<file path="config.mk">
export PLATFORM = asap7
export DESIGN_NAME = gate_bist
export DESIGN_NICKNAME = d
export VERILOG_FILES = /design/src/rtl/gate_bist.sv
export SDC_FILE = /design/constraint.sdc
export NUM_CORES = 1
export LEC_CHECK = 0
export ABC_AREA = 1
export BUFFER_PORTS_ARGS = -buffer_cell BUFx2_ASAP7_75t_R
export CAP_MARGIN = 20
export CORE_ASPECT_RATIO = 0.6
export CORE_MARGIN = 1
export CORE_UTILIZATION = 45
export CORNER = TC
export DETAILED_ROUTE_END_ITERATION = 8
export PLACE_DENSITY = 0.61
export SYNTH_ARGS = -nofsm -noshare
export SYNTH_HDL_FRONTEND = slang
export SYNTH_SLANG_ARGS = --single-unit
</file>
<file path="constraint.sdc">
# times in ps, capacitances in fF
create_clock -name clk -period 330 [get_ports clk]
set_input_delay 0 -clock clk [delete_from_list [all_inputs] [get_ports clk]]
set_output_delay 0 -clock clk [all_outputs]
set_load 2 [all_outputs]
</file>
<file path="src/rtl/gate_bist.sv">
// Built-in self test for a 2-input AND gate: sweeps all four input vectors PASSES times and counts mismatches.
// Optional first-failure capture ports are enabled by defining GATE_BIST_FAILCAP_EN.
module gate_bist #(
    parameter int SETTLE_CYCLES = 1,
    parameter int PASSES        = 1
) (
    input  logic       clk,
    input  logic       rst_n,
    input  logic       start,
    output logic       dut_a,
    output logic       dut_b,
    input  logic       dut_y,
    output logic       busy,
    output logic       done,
    output logic       pass,
    output logic [7:0] err_cnt
`ifdef GATE_BIST_FAILCAP_EN
    ,
    output logic [1:0] fail_vec,
    output logic       fail_valid
`endif
);

    typedef enum logic [1:0] {
        IDLE,
        APPLY,
        CHECK,
        DONE
    } state_t;

    state_t     state;
    logic [3:0] settle_cnt;
    logic [1:0] vec_idx;
    logic [7:0] pass_cnt;
    logic       mismatch;
    logic       last_vec;
    logic [7:0] err_next;

    assign mismatch = (dut_y != (dut_a & dut_b));
    assign last_vec = (vec_idx == 2'b11) && (pass_cnt == 8'(PASSES - 1));

    // Saturating count so a badly broken gate cannot wrap back to a clean-looking value
    always_comb begin
        err_next = err_cnt;
        if (mismatch && (err_cnt != 8'hFF)) begin
            err_next = err_cnt + 8'd1;
        end
    end

    always_ff @(posedge clk or negedge rst_n) begin
        if (!rst_n) begin
            state      <= IDLE;
            settle_cnt <= 4'd0;
            vec_idx    <= 2'd0;
            pass_cnt   <= 8'd0;
            dut_a      <= 1'b0;
            dut_b      <= 1'b0;
            busy       <= 1'b0;
            done       <= 1'b0;
            pass       <= 1'b0;
            err_cnt    <= 8'd0;
`ifdef GATE_BIST_FAILCAP_EN
            fail_vec   <= 2'b00;
            fail_valid <= 1'b0;
`endif
        end else begin
            case (state)
                IDLE: begin
                    if (start) begin
                        state      <= APPLY;
                        settle_cnt <= 4'd0;
                        vec_idx    <= 2'd0;
                        pass_cnt   <= 8'd0;
                        dut_a      <= 1'b0;
                        dut_b      <= 1'b0;
                        busy       <= 1'b1;
                        pass       <= 1'b0;
                        err_cnt    <= 8'd0;
`ifdef GATE_BIST_FAILCAP_EN
                        fail_vec   <= 2'b00;
                        fail_valid <= 1'b0;
`endif
                    end
                end
                APPLY: begin
                    if (settle_cnt == 4'(SETTLE_CYCLES - 1)) begin
                        settle_cnt <= 4'd0;
                        state      <= CHECK;
                    end else begin
                        settle_cnt <= settle_cnt + 4'd1;
                    end
                end
                CHECK: begin
                    err_cnt <= err_next;
`ifdef GATE_BIST_FAILCAP_EN
                    if (mismatch && !fail_valid) begin
                        fail_vec   <= {dut_a, dut_b};
                        fail_valid <= 1'b1;
                    end
`endif
                    // pass uses err_next so a mismatch on the final vector still counts
                    if (last_vec) begin
                        state    <= DONE;
                        busy     <= 1'b0;
                        done     <= 1'b1;
                        pass     <= (err_next == 8'd0);
                        dut_a    <= 1'b0;
                        dut_b    <= 1'b0;
                        vec_idx  <= 2'd0;
                        pass_cnt <= 8'd0;
                    end else begin
                        state   <= APPLY;
                        vec_idx <= vec_idx + 2'd1;
                        {dut_a, dut_b} <= vec_idx + 2'd1;
                        if (vec_idx == 2'b11) begin
                            pass_cnt <= pass_cnt + 8'd1;
                        end
                    end
                end
                DONE: begin
                    done  <= 1'b0;
                    state <= IDLE;
                end
                default: begin
                    state <= IDLE;
                    busy  <= 1'b0;
                    done  <= 1'b0;
                    dut_a <= 1'b0;
                    dut_b <= 1'b0;
                end
            endcase
        end
    end

endmodule

</file>
# Word level (Yosys, flattened, before mapping)
# Cells that the tools add are included.
[totals] out_inout_bits=13 register_bits=29 inputBits=4 mem_count=0 latchBits=0 romBits=0 ram_bits=0
[op_classes] bitwise=1 mul=0 n_div=0 n_lt_le_gt_ge=0 n_eq_ne=10 reduce_logical=15 muxes=28 shift=0 n_addsub=4
[ops] op="2-to-1 mux 8 bit" n=4
[ops] op="one-hot mux 8 bit (2 select lines)" n=2
[ops] op="adder 8 x 1 -> 8 bit, second input constant" n=2
[ops] op="logical NOT 8 bit" n=2
[ops] op="2-to-1 mux 2 bit" n=5
[ops] op="one-hot mux 1 bit (2 select lines)" n=5
[ops] op="2-to-1 mux 4 bit" n=2
[ops] op="inequality test 8 bit, second input constant" n=1
[ops] op="one-hot mux 2 bit (4 select lines)" n=1
[ops] op="one-hot mux 4 bit (2 select lines)" n=1
[ops] op="AND reduction 2 bit" n=4
[ops] op="2-to-1 mux 1 bit" n=7
[ops] op="== test 2 bit, second input constant" n=3
[ops] op="inequality test 2 bit, second input constant" n=3
[ops] op="AND reduction 3 bit" n=2
[ops] op="nonzero test 2 bit" n=3
[ops] op="adder 4 x 1 -> 4 bit, second input constant" n=1
[ops] op="logical NOT 4 bit" n=1
[ops] op="one-hot mux 2 bit (2 select lines)" n=1
[ops] op="inequality test 3 bit, second input constant" n=1
[ops] op="adder 2 x 1 -> 2 bit, second input constant" n=1
[ops] op="== test 2 x 1 -> 1 bit, second input constant" n=1
[ops] op="logical AND 1 bit" n=2
[ops] op="logical NOT 2 bit" n=1
[ops] op="other kinds (2)" n=2

# Logic depth before layout (Yosys ltp)
# Gate-level depths: netlist of the first run.
[depth] ltp_word=7 mapped_depth=10

# Worst setup path before layout of the first run
# OpenSTA, ideal clock, no wires.
[synth_path] path_type="register to register" from="reg state[0]" to="reg pass_cnt[4]" setup_time_ps=19.7 t_required_ps=310.3 path_stages_with_launch=9 arrival_time_ps=260.5 setup_slack_ps=49.8 path_cell_list="DFFASRHQNx1 > INVx4 > AO21x1 > BUFx6f > AO21x1 > BUFx6f > OR4x1 > NAND2x1 > AND3x2"
[synth_between] elab_chain_len=3
[synth_rtl] item="start, declared" line="31" rtl="state_t state;"
[synth_rtl] item="start signal, assigned" line="52" rtl="state <= IDLE;"
[synth_rtl] item="start signal, assigned" line="70" rtl="state <= APPLY;"
[synth_rtl] item="start signal, assigned" line="88" rtl="state <= CHECK;"
[synth_rtl] item="== test 2 bit or logical NOT 2 bit (tied branches)" line="67" rtl="case (state)"
[synth_rtl] item="inequality test 3 bit (no line), or another cell as far along"
[synth_rtl] item="AND reduction 3 bit (no line)"
[synth_rtl] item="end signal, assigned" line="116" rtl="pass_cnt <= pass_cnt + 8'd1;"
[synth_rtl] item="end, declared" line="34" rtl="logic [7:0] pass_cnt;"
# Several ways; a longest one is shown, not always the timed one.
# A chain may end at the register's enable or synchronous reset.

# Worst setup path in the final report of the first run
[layout_path] from="reg err_cnt[4]" to="reg pass"
[layout_between] elab_chain_len=6
[layout_rtl] item="start, declared" line="16" rtl="output logic [7:0] err_cnt"
[layout_rtl] item="start signal, assigned" line="94" rtl="err_cnt <= err_next;"
[layout_rtl] item="branches (longest 2 deep; another with adder 8 x 1 -> 8 bit)"
[layout_rtl] item="2-to-1 mux 8 bit (*)" line="45" rtl="if (mismatch && (err_cnt != 8'hFF)) begin"
[layout_rtl] item="logical NOT 8 bit (*)" line="106" rtl="pass <= (err_next == 8'd0);"
[layout_rtl] item="2-to-1 mux 1 bit (*)" line="102" rtl="if (last_vec) begin"
[layout_rtl] item="one-hot mux 1 bit (2 select lines) (*)" line="67"
[layout_rtl] item="end signal, assigned" line="106"
[layout_rtl] item="end, declared" line="15" rtl="output logic pass,"
# Every way passes the cells marked *. The select of a mux whose other input is x is not followed.

==> impl_results.rst, run 1 <==
.. list-table::
   :header-rows: 1

   * - Metric
     - Value
   * - Run status
     - finished clean
   * - Least-Margin Pin Slew
     - 124 ps
   * - Resized Gates After CTS
     - 0
   * - Detailed Route WL
     - 443 um
   * - Seq cells post-synth
     - 27
   * - Critical path fanouts, max
     - 4
   * - Via/cell ratio
     - 6.31
   * - Final routed wire length divided by cell count
     - 1.67 um
   * - Setup tns final
     - 0 ps
   * - Endpoint of the worst register-to-register path
     - pass
   * - Vias after detailed routing
     - 1,678
   * - Setup fix buffers added after clock tree synthesis
     - 0
   * - Area of the core
     - 49.9 um2
   * - CTS tree
     - done
   * - Final-report setup violation count
     - 0
   * - Post-route cell area
     - 27.3 um2
   * - Internal Pwr Total
     - 142 uW
   * - Clock Root Buffer
     - BUFx2_ASAP7_75t_R
   * - Hold/Removal Path Class
     - in -> async
   * - Number of core rows
     - 20
   * - Cells on worst reg2reg path
     - 10
   * - CP Capture Type
     - register
   * - Total routing usage reported by global routing
     - 6.71%
   * - Number of detailed-routing iterations run before antenna repair
     - 3
   * - Post-layout instance count excluding filler cells
     - 266
   * - Max-cap violations
     - 0
   * - GR M3 Demand/Resource
     - 11.3%
   * - Unrepaired setup endpoints after global routing
     - no
   * - Number of distinct library cells after synthesis
     - 26
   * - Global route total overflow
     - 0
   * - Floorplan die width
     - 11.3 um
   * - Placed cell count
     - 257
   * - Clock group share of total power
     - 22.2%
   * - Final period utilization
     - 91.0%
   * - Number of global-route vias before repair
     - 1,480
   * - Hold WS
     - 2.64 ps
   * - Count of nets after finishing
     - 231
   * - Highest-count cells in the layout ignoring fill and taps
     - 36 x INVx1_ASAP7_75t_R, 27 x DFFASRHQNx1_ASAP7_75t_R, 27 x TIEHIx1_ASAP7_75t_R
   * - Most common cell after layout, fill and taps aside
     - INVx1_ASAP7_75t_R
   * - Sw Share
     - 40.2%
   * - Average instance area after synthesis
     - 0.132 um2
   * - Data arrival, critical path
     - 336 ps
   * - Number of hold buffers added after cts
     - 5
   * - Share of the synthesized area in the top cell type
     - 44.2%
   * - Required time worst endpoint
     - 366 ps
   * - Proportion of power drawn by flip-flops and latches
     - 42.1%
   * - Drt drc
     - 0
   * - Fraction of layout cells with a size suffix above 1
     - 19.0%
   * - Largest net degree at the start of global routing
     - 28
   * - Critical Path Source Type
     - register
   * - Total power after layout
     - 237 uW
   * - Port-buffer cells
     - 16
   * - Routed Antenna Nets
     - 0
   * - Register-to-register path setup slack
     - 30 ps
   * - Crit Path Category
     - reg -> reg
   * - Max Clock Skew
     - 6.77 ps
   * - Clock sinks
     - 27
   * - Max-slew violations
     - 0
   * - Area Overhead vs Synth
     - 17.9%
   * - Max Fclk
     - 3330 MHz
   * - Floorplan die height
     - 7.56 um
   * - Placed instance area
     - 26.5 um2
   * - DRT iter0 DRCs
     - 24
   * - Origin of the critical flop-to-flop path
     - err_cnt[4]
   * - Number of inserted diodes
     - 0
   * - Number of H-tree branching levels
     - 1
   * - Leakage
     - 20.4 nW
   * - Number of instances in the synthesized netlist
     - 175
   * - Clock transition at the registers of the reported paths
     - 49 ps
   * - M4 routing resource usage after global routing
     - 2.68%
   * - Longest Clk Path Bufs
     - 2
   * - Yosys Warn Count
     - 1
   * - Crit path time final
     - 300 ps
   * - CP startpoint
     - err_cnt[4]
   * - Switching component of the power
     - 95.1 uW
   * - Share of synthesized area occupied by flip-flops and latches
     - 44.2%
   * - Final HPWL DP
     - 336 um
   * - Number of placed I/O pins
     - 17
   * - Most used routing layer in global routing
     - M2
   * - Wire length of the first global-routing pass
     - 722 um
   * - Post-synth top area cell
     - DFFASRHQNx1_ASAP7_75t_R
   * - Final hold violations
     - 0
   * - Cell area power density
     - 8660 nW/um2
   * - Cell area after synthesis
     - 23.2 um2
   * - Peak supply drop
     - 2.16 mV
   * - Headroom to the max-slew limit
     - 61.4%
   * - Most area-consuming cells after synthesis
     - DFFASRHQNx1_ASAP7_75t_R 44%, NAND2x1_ASAP7_75t_R 8.7%, NOR2x1_ASAP7_75t_R 7.2%
   * - Combinational cell fraction of total power
     - 35.8%
   * - RePlAce Congestion
     - 0.533
   * - Die Outline Area
     - 85.2 um2
   * - Effective utilization at floorplan
     - 46.5%
   * - Source-to-sink clock delay at the later pin of the worst-skew pair
     - 53 ps
   * - M2 track utilization from global routing
     - 18.2%
   * - Number of CTS-inserted buffers
     - 3
[state kept, by name, summed over array words and instances (netlist names)]
name	count
pass	1
vec_idx	1
done	1
pass_cnt	8
dut_a	1
settle_cnt	4
err_cnt	8
state	2
busy	1
[synth_stat cells, drive strengths merged]
cell type / instances
AOI21: 4
NOR2: 19
AO21: 13
OR3: 4
AO32: 6
OAI21: 8
TIEHI: 1
OR4: 1
XNOR2: 1
AND4: 1
NAND3: 3
XOR2: 5
OA21: 2
AND5: 1
AND3: 8
DFFASRHQN: 27
NAND2: 23
BUF: 2
INV: 37
OA211: 1
AND2: 3
NOR3: 1
OR2: 2
OAI22: 2
[cell families after synthesis]
group           Yosys count  share of synthesized area, %
buf+inv                  39                          8.43
flops                    27                          44.2
other cells               1                         0.189
compound gates           36                          16.6
simple gates             66                          26.5
xor+xnor                  6                          4.15
[through the flow]
step	worst slack, ps	utilization, %
after floorplan	49.8	-
after global placement	46.1	53.2
after detailed placement	39.5	53.2
after CTS	32.6	54.8
after global routing	18.9	54.8
final	29.7	54.8
[critical path: stages (launching register included)]
cell	delay (ps)
DFFASRHQNx1_ASAP7_75t_R	84
NOR2x1_ASAP7_75t_R	29
NAND2x1_ASAP7_75t_R	32
NOR2x1_ASAP7_75t_R	18
NOR2x1_ASAP7_75t_R	23
NAND2x1_ASAP7_75t_R	24
INVx1_ASAP7_75t_R	17
AOI21x1_ASAP7_75t_R	14
AOI21x1_ASAP7_75t_R	17
NAND2x1_ASAP7_75t_R	12
OAI21x1_ASAP7_75t_R	13
[worst max path at each step]
| stage | to | slack, ps | cells after the start |
|---|---|---|---|
| after floorplan | pass_cnt[4] | 50 | 8 |
| after global placement | pass_cnt[4] | 46 | 6 |
| after detailed placement | pass | 39 | 10 |
| after CTS | pass | 33 | 10 |
| after global routing | pass | 19 | 10 |
| final | pass | 30 | 10 |
[layout make-up]
type | instances | area (um2)
Multi-Input combinational cell | 108 | 10.9
Clock buffer | 4 | 0.423
Tap cell | 40 | 1.17
Tie cell | 27 | 1.18
Sequential cell | 27 | 10.2
Fill cell | 276 | 22.5
Timing Repair Buffer | 23 | 1.71
Inverter | 37 | 1.66
[power groups by stage]
| stage | Sequential [mW] | Combinational (mW) | Clock, mW |
|---|---|---|---|
| 4_1_cts | 0.0993 | 0.0847 | 0.0537 |
| 2_1_floorplan | 0.100 | 0.0631 | 0 |
| 3_3_place_gp | 0.102 | 0.0829 | 0 |
| 5_1_grt | 0.100 | 0.0890 | 0.0553 |
| 3_5_place_dp | 0.102 | 0.0831 | 0 |
| 6_report | 0.0996 | 0.0846 | 0.0524 |
[routing by layer]
layer | wire length, um | vias to the layer above
M7 | 0 | -
M6 | 0 | 0
M5 | 6 | 0
M4 | 48 | 12
M3 | 190 | 101
M2 | 198 | 932
M1 | - | 633
Note: power is estimated with default switching activity, not from simulation.
==> run 2, diff against run 1 <==
CTS_BUF_LIST = BUFx16f_ASAP7_75t_R   (was not set)
==> impl_results.rst, run 2 (synthesis results as in run 1) <==
.. list-table::
   :header-rows: 1

   * - Metric
     - Value
   * - Run status
     - finished clean
   * - DP Worst Slack
     - 39.5 ps (unchanged)
   * - Count of nets after finishing
     - 229 (-0.87%)
   * - Critical path cell sequence
     - NOR2x1 > NAND2x1 > NOR2x1 > NOR2x1 > NAND2x1 > INVx1 > AOI21x1 > AOI21x1 > NAND2x1 > OAI21x1
   * - Source-to-sink clock delay at the later pin of the worst-skew pair
     - 38 ps (-16 ps)
   * - RePlAce Congestion
     - 0.533 (unchanged)
   * - Wire length of the first global-routing pass
     - 719 um (-0.42%)
   * - Origin of the critical flop-to-flop path
     - err_cnt[4]
   * - Floorplan die width
     - 11.3 um (unchanged)
   * - Least setup slack across all paths after layout
     - 38.6 ps (+8.85 ps)
   * - CP startpoint
     - err_cnt[4]
   * - GR M3 Demand/Resource
     - 11.3% (unchanged)
   * - Leading registers by flop count
     - err_cnt x8, pass_cnt x8, settle_cnt x4
   * - Via/cell ratio
     - 6.28 (-0.38%)
   * - Longest Clk Path Bufs
     - 2 (unchanged)
   * - Number of core rows
     - 20 (unchanged)
   * - Hold/Removal Path Class
     - in -> async
   * - Final routed wire length divided by cell count
     - 1.67 um (about the same)
   * - Floorplan die height
     - 7.56 um (unchanged)
   * - CP Depth
     - 10 (unchanged)
   * - Most common cell after layout, fill and taps aside
     - INVx1_ASAP7_75t_R
   * - Die Outline Area
     - 85.2 um2 (unchanged)
   * - Unrepaired setup endpoints after global routing
     - no
   * - Required time worst endpoint
     - 349 ps (-17 ps)
   * - CP Capture Type
     - register
   * - Worst setup path endpoint
     - pass
   * - Peak supply drop
     - 3.99 mV (+85%)
   * - Max Clock Skew
     - 1.90 ps (-4.88 ps)
   * - Critical Path Source Type
     - register
   * - Global route total overflow
     - 0 (unchanged)
   * - Crit path time final
     - 291 ps (-8.85 ps)
   * - CTS tree
     - done
   * - Clock sinks
     - 27 (unchanged)
   * - Highest-count cells in the layout ignoring fill and taps
     - 36 x INVx1_ASAP7_75t_R, 27 x DFFASRHQNx1_ASAP7_75t_R, 27 x TIEHIx1_ASAP7_75t_R
   * - Area of the core
     - 49.9 um2 (unchanged)
   * - Effective utilization at floorplan
     - 46.5% (unchanged)
   * - Number of global-route vias before repair
     - 1,471 (-0.61%)
   * - Final hold violations
     - 0 (unchanged)
   * - DRT iter0 DRCs
     - 30 (+25%)
   * - Setup fix buffers added after clock tree synthesis
     - 0 (unchanged)
   * - Cells on worst reg2reg path
     - 10 (unchanged)
   * - M2 track utilization from global routing
     - 18.2% (-0.045 points)
   * - Setup tns final
     - 0 ps (unchanged)
   * - FILL cells
     - 275 (-0.36%)
   * - Critical path fanouts, max
     - 4 (unchanged)
   * - Max-slew violations
     - 0 (unchanged)
   * - Crit Path Category
     - reg -> reg
   * - Placed cell count
     - 257 (unchanged)
   * - Number of H-tree branching levels
     - 1 (unchanged)
   * - M4 routing resource usage after global routing
     - 2.53% (-0.14 points)
   * - Total routing usage reported by global routing
     - 6.65% (-0.059 points)
   * - Number of detailed-routing iterations run before antenna repair
     - 3 (unchanged)
   * - Leakage
     - 21.4 nW (+4.6%)
   * - Data arrival, critical path
     - 311 ps (-26 ps)
   * - Number of CTS-inserted buffers
     - 3 (unchanged)
   * - Most used routing layer in global routing
     - M2
   * - Cell area power density
     - 10,200 nW/um2 (+18%)
   * - Number of placed I/O pins
     - 17 (unchanged)
   * - Fraction of layout cells with a size suffix above 1
     - 18.3% (-0.72 points)
   * - Max Fclk
     - 3430 MHz (+3.0%)
   * - Crit-path leading delay family
     - simple AND/OR/NAND/NOR gates
   * - Clock transition at the registers of the reported paths
     - 12 ps (-37 ps)
   * - Crit-path slowest cell
     - DFFASRHQNx1_ASAP7_75t_R
   * - Hold WS
     - 2.40 ps (-0.248 ps)
   * - Total power after layout
     - 285 uW (+20%)
   * - Drt drc
     - 0 (unchanged)
   * - Area Overhead vs Synth
     - 19.8%
   * - Routed Antenna Nets
     - 0 (unchanged)
   * - Final HPWL DP
     - 336 um (unchanged)
   * - Headroom to the max-slew limit
     - 73.7% (+12 points)
   * - Vias after detailed routing
     - 1,659 (-1.1%)
   * - Number of inserted diodes
     - 0 (unchanged)
   * - Register-to-register path setup slack
     - 39 ps (+9 ps)
   * - Buf+Inv Stages, Crit Path
     - 1 (unchanged)
   * - Post-layout instance count excluding filler cells
     - 264 (-0.75%)
   * - Final period utilization
     - 88.3% (-2.7 points)
   * - Delay of the slowest critical-path stage
     - 74 ps (-10 ps)
   * - Port-buffer cells
     - 16 (unchanged)
   * - Clock Root Buffer
     - BUFx16f_ASAP7_75t_R
   * - Endpoint of the worst register-to-register path
     - pass
   * - Largest net degree at the start of global routing
     - 19 (-32%)
   * - Final-report setup violation count
     - 0 (unchanged)
   * - Detailed Route WL
     - 440 um (-0.68%)
   * - Least-Margin Pin Slew
     - 84.0 ps (-39.6 ps)
   * - Max-cap violations
     - 0 (unchanged)
[run 2: layer usage]
layer  wire length, um  share of wire, %
M2                 195                44
M3                 186                42
M4                  53                12
M5                   5               1.1
M6                   0                 0
M7                   0                 0
[run 2: power by group]
group          internal, mW  switching (mW)  leakage, nW
clock                0.0639          0.0355         1.59
combinational        0.0356          0.0488         15.4
sequential           0.0849          0.0160         4.38
total                 0.184           0.100         21.4
[run 2: area by class of cell]
| class | instances | area (um2) | area share (%) |
|---|---|---|---|
| sequential | 27 | 10.2 | 36.9 |
| clock inverter | 1 | 0.0583 | 0.210 |
| tap | 40 | 1.17 | 4.20 |
| timing repair buffer | 21 | 1.56 | 5.62 |
| tie | 27 | 1.18 | 4.25 |
| inverter | 37 | 1.66 | 5.98 |
| clock buffer | 3 | 0.962 | 3.46 |
| multi-input combinational | 108 | 10.9 | 39.4 |
[run 2: timing repair]
item	4_1_cts	5_1_grt
hold buffers	3	0
resized for setup	0	0
hold endpoints to repair	27	0
[run 2: worst min-delay path by stage]
stage,slack [ps],endpoint,startpoint,cells after the start
floorplan,-21,busy,rst_n,0
global placement,25,pass_cnt[0],rst_n,1
detailed placement,25,pass_cnt[1],rst_n,1
CTS,3,busy,start,3
global route,4,busy,start,3
finish,2,pass_cnt[6],rst_n,3
[run 2: metrics by stage]
step	cell area, um2	utilization [%]
2_1_floorplan	24.3	-
3_3_place_gp	26.5	53.2
3_5_place_dp	26.5	53.2
4_1_cts	27.8	55.7
5_1_grt	27.8	55.7
6_report	27.8	55.7
[run 2: tightest hold or removal path, stage by stage]
cell and delay, ps:
BUFx2_ASAP7_75t_R 13, BUFx2_ASAP7_75t_R 15, BUFx2_ASAP7_75t_R 41
==> run 3, diff against run 2 <==
CORE_UTILIZATION = 41   (was 45)
PLACE_DENSITY = 0.57   (was 0.61)
==> impl_results.rst, run 3 (synthesis results as in run 1) <==
.. list-table::
   :header-rows: 1

   * - Metric
     - Value
   * - Run status
     - finished clean
   * - Leading registers by flop count
     - err_cnt x8, pass_cnt x8, settle_cnt x4
   * - CP Capture Type
     - register
   * - Number of placed I/O pins
     - 17 (unchanged)
   * - Headroom to the max-slew limit
     - 66.3% (-7.4 points)
   * - Critical path fanouts, max
     - 4 (unchanged)
   * - Data arrival, critical path
     - 310 ps (about the same)
   * - Unrepaired setup endpoints after global routing
     - no
   * - Largest net degree at the start of global routing
     - 25 (+6)
   * - Proportion of power drawn by flip-flops and latches
     - 35.8% (+0.4 points)
   * - Number of hold buffers added after cts
     - 3 (unchanged)
   * - Number of detailed-routing iterations run before antenna repair
     - 3 (unchanged)
   * - Buf+Inv Stages, Crit Path
     - 1 (unchanged)
   * - Floorplan die width
     - 11.7 um (+3.9%)
   * - Via/cell ratio
     - 6.03 (-4.1%)
   * - Combinational cell fraction of total power
     - 29.2% (-0.4 points)
   * - Hold/Removal Path Class
     - in -> reg
   * - Source-to-sink clock delay at the later pin of the worst-skew pair
     - 37 ps (about the same)
   * - Wl on M2
     - 192 um (-1.5%)
   * - Crit Path Category
     - reg -> reg
   * - CTS tree
     - done
   * - Crit path time final
     - 290 ps (-1.38 ps)
   * - Global route total overflow
     - 0 (unchanged)
   * - DRT iter0 DRCs
     - 42 (+40%)
   * - Port-buffer cells
     - 16 (unchanged)
   * - Clock sinks
     - 27 (unchanged)
   * - Placed cell count
     - 260 (+1.2%)
   * - Number of global-route vias before repair
     - 1,497 (+1.8%)
   * - Critical path cell sequence
     - NOR2x1 > NAND2x1 > NOR2x1 > NOR2x1 > NAND2x1 > INVx1 > AOI21x1 > AOI21x1 > NAND2x1 > OAI21x1
   * - Effective utilization at floorplan
     - 42.3% (-4.2 points)
   * - Longest Clk Path Bufs
     - 2 (unchanged)
   * - Highest routed metal layer
     - M5
   * - WL M3
     - 181 um (-2.7%)
   * - Max-slew violations
     - 0 (unchanged)
   * - Max Clock Skew
     - 1.71 ps (-0.187 ps)
   * - Number of CTS-inserted buffers
     - 3 (unchanged)
   * - Final period utilization
     - 87.9% (-0.42 points)
   * - Total power after layout
     - 282 uW (-1.0%)
   * - Highest-count cells in the layout ignoring fill and taps
     - 37 x INVx1_ASAP7_75t_R, 27 x DFFASRHQNx1_ASAP7_75t_R, 27 x TIEHIx1_ASAP7_75t_R
   * - Sw Share
     - 34.7% (-0.58 points)
   * - Final routed wire length divided by cell count
     - 1.58 um (-5.2%)
   * - Clock group share of total power
     - 35.0% (about the same)
   * - Post-layout instance count excluding filler cells
     - 267 (+1.1%)
   * - Floorplan die height
     - 7.82 um (+3.5%)
   * - Critical Path Source Type
     - register
   * - Count of nets after finishing
     - 230 (+0.44%)
   * - Max Fclk
     - 3450 MHz (+0.48%)
   * - Total routing usage reported by global routing
     - 5.92% (-0.73 points)
   * - Cell area power density
     - 10,100 nW/um2 (-1.5%)
   * - Internal Pwr Total
     - 184 uW (-0.11%)
   * - M4 WL post-DR
     - 37 um (-30%)
   * - Core Util, Final
     - 50.9% (-4.8 points)
   * - Area Overhead vs Synth
     - 20.4%
   * - Vias after detailed routing
     - 1,609 (-3.0%)
   * - Number of core rows
     - 21 (+5.0%)
   * - Final HPWL DP
     - 323 um (-3.9%)
   * - Peak supply drop
     - 3.77 mV (-5.6%)
   * - Leakage
     - 21.5 nW (+0.86%)
   * - Resized Gates After CTS
     - 0 (unchanged)
   * - Clock Root Buffer
     - BUFx16f_ASAP7_75t_R
   * - Max-cap violations
     - 0 (unchanged)
   * - Routed Antenna Nets
     - 0 (unchanged)
   * - Crit-path slowest cell
     - DFFASRHQNx1_ASAP7_75t_R
   * - RePlAce Congestion
     - 0.575 (+8.0%)
   * - Area of the core
     - 54.8 um2 (+9.9%)
   * - Setup fix buffers added after clock tree synthesis
     - 0 (unchanged)
   * - Least-Margin Pin Slew
     - 108 ps (+23.7 ps)
   * - Crit-path leading delay family
     - simple AND/OR/NAND/NOR gates
   * - Final hold violations
     - 0 (unchanged)
   * - Detailed Route WL
     - 422 um (-4.1%)
   * - Wire length of the first global-routing pass
     - 694 um (-3.5%)
   * - Number of inserted diodes
     - 0 (unchanged)
   * - Die Outline Area
     - 91.6 um2 (+7.5%)
   * - Number of H-tree branching levels
     - 1 (unchanged)
   * - Setup tns final
     - 0 ps (unchanged)
   * - Delay of the slowest critical-path stage
     - 73 ps (about the same)
   * - Clock transition at the registers of the reported paths
     - 12 ps (about the same)
   * - Most common cell after layout, fill and taps aside
     - INVx1_ASAP7_75t_R
   * - DP Worst Slack
     - 37.9 ps (-1.58 ps)
   * - Switching component of the power
     - 97.7 uW (-2.6%)
   * - Fraction of layout cells with a size suffix above 1
     - 18.2% (-0.081 points)
   * - Drt drc
     - 0 (unchanged)
   * - Least setup slack across all paths after layout
     - 40.0 ps (+1.38 ps)
   * - Final-report setup violation count
     - 0 (unchanged)
   * - Required time worst endpoint
     - 350 ps (about the same)
[run 3: cell types whose count changed in the layout (fill, tap and decap cells not counted)]
| cell | delta |
|---|---|
| BUFx3_ASAP7_75t_R | +1 |
| INVx2_ASAP7_75t_R | -1 |
| INVx1_ASAP7_75t_R | +1 |
[run 3: worst reg2reg max path, stage delays in order, from the launching register on]
cell and delay [ps]:
DFFASRHQNx1_ASAP7_75t_R 73, NOR2x1_ASAP7_75t_R 29, NAND2x1_ASAP7_75t_R 31, NOR2x1_ASAP7_75t_R 18, NOR2x1_ASAP7_75t_R 24, NAND2x1_ASAP7_75t_R 25, INVx1_ASAP7_75t_R 17, AOI21x1_ASAP7_75t_R 14
AOI21x1_ASAP7_75t_R 17, NAND2x1_ASAP7_75t_R 12, OAI21x1_ASAP7_75t_R 13
[run 3: metal layers]
layer  track usage (%)  vias to the layer above
M1                   -                      631
M5                1.40                        0
M4                2.10                       12
M3                10.6                       72
M6                   0                        0
M2                15.0                      894
M7                   0                        -
[run 3: stage by stage]
stage               hold slack [ps]  area (um2)
floorplan                     -21.2        24.3
global placement               25.1        26.7
detailed placement             25.4        26.7
CTS                            4.01        27.9
global route                   6.58        27.9
finish                         4.62        27.9
[run 3: power groups by stage]
stage / Clock [mW] / Sequential, mW / Combinational (mW)
floorplan: 0 / 0.100 / 0.0631
detailed placement: 0 / 0.102 / 0.0819
CTS: 0.0999 / 0.101 / 0.0829
global route: 0.103 / 0.102 / 0.0871
finish: 0.0987 / 0.101 / 0.0824
global placement: 0 / 0.102 / 0.0826
[run 3: layout make-up]
class / instances / area [um2]
Fill cell: 314 / 26.9
Multi-Input combinational cell: 108 / 10.9
Sequential cell: 27 / 10.2
Inverter: 37 / 1.66
Timing Repair Buffer: 22 / 1.65
Tap cell: 42 / 1.22
Tie cell: 27 / 1.18
Clock buffer: 3 / 0.962
Clock inverter: 1 / 0.0437
[run 3: worst paths after layout]
| kind | startpoint | end | slack (ps) | depth (start not counted) |
|---|---|---|---|---|
| min | start | busy | 5 | 3 |
| min reg2reg | err_cnt[6] | err_cnt[6] | 64 | 1 |
| max | err_cnt[4] | pass | 40 | 10 |
| max reg2reg | err_cnt[4] | pass | 40 | 10 |
| min in group asynchronous | rst_n | pass_cnt[7] | 10 | 3 |
| max in group asynchronous | rst_n | err_cnt[2] | 252 | 4 |
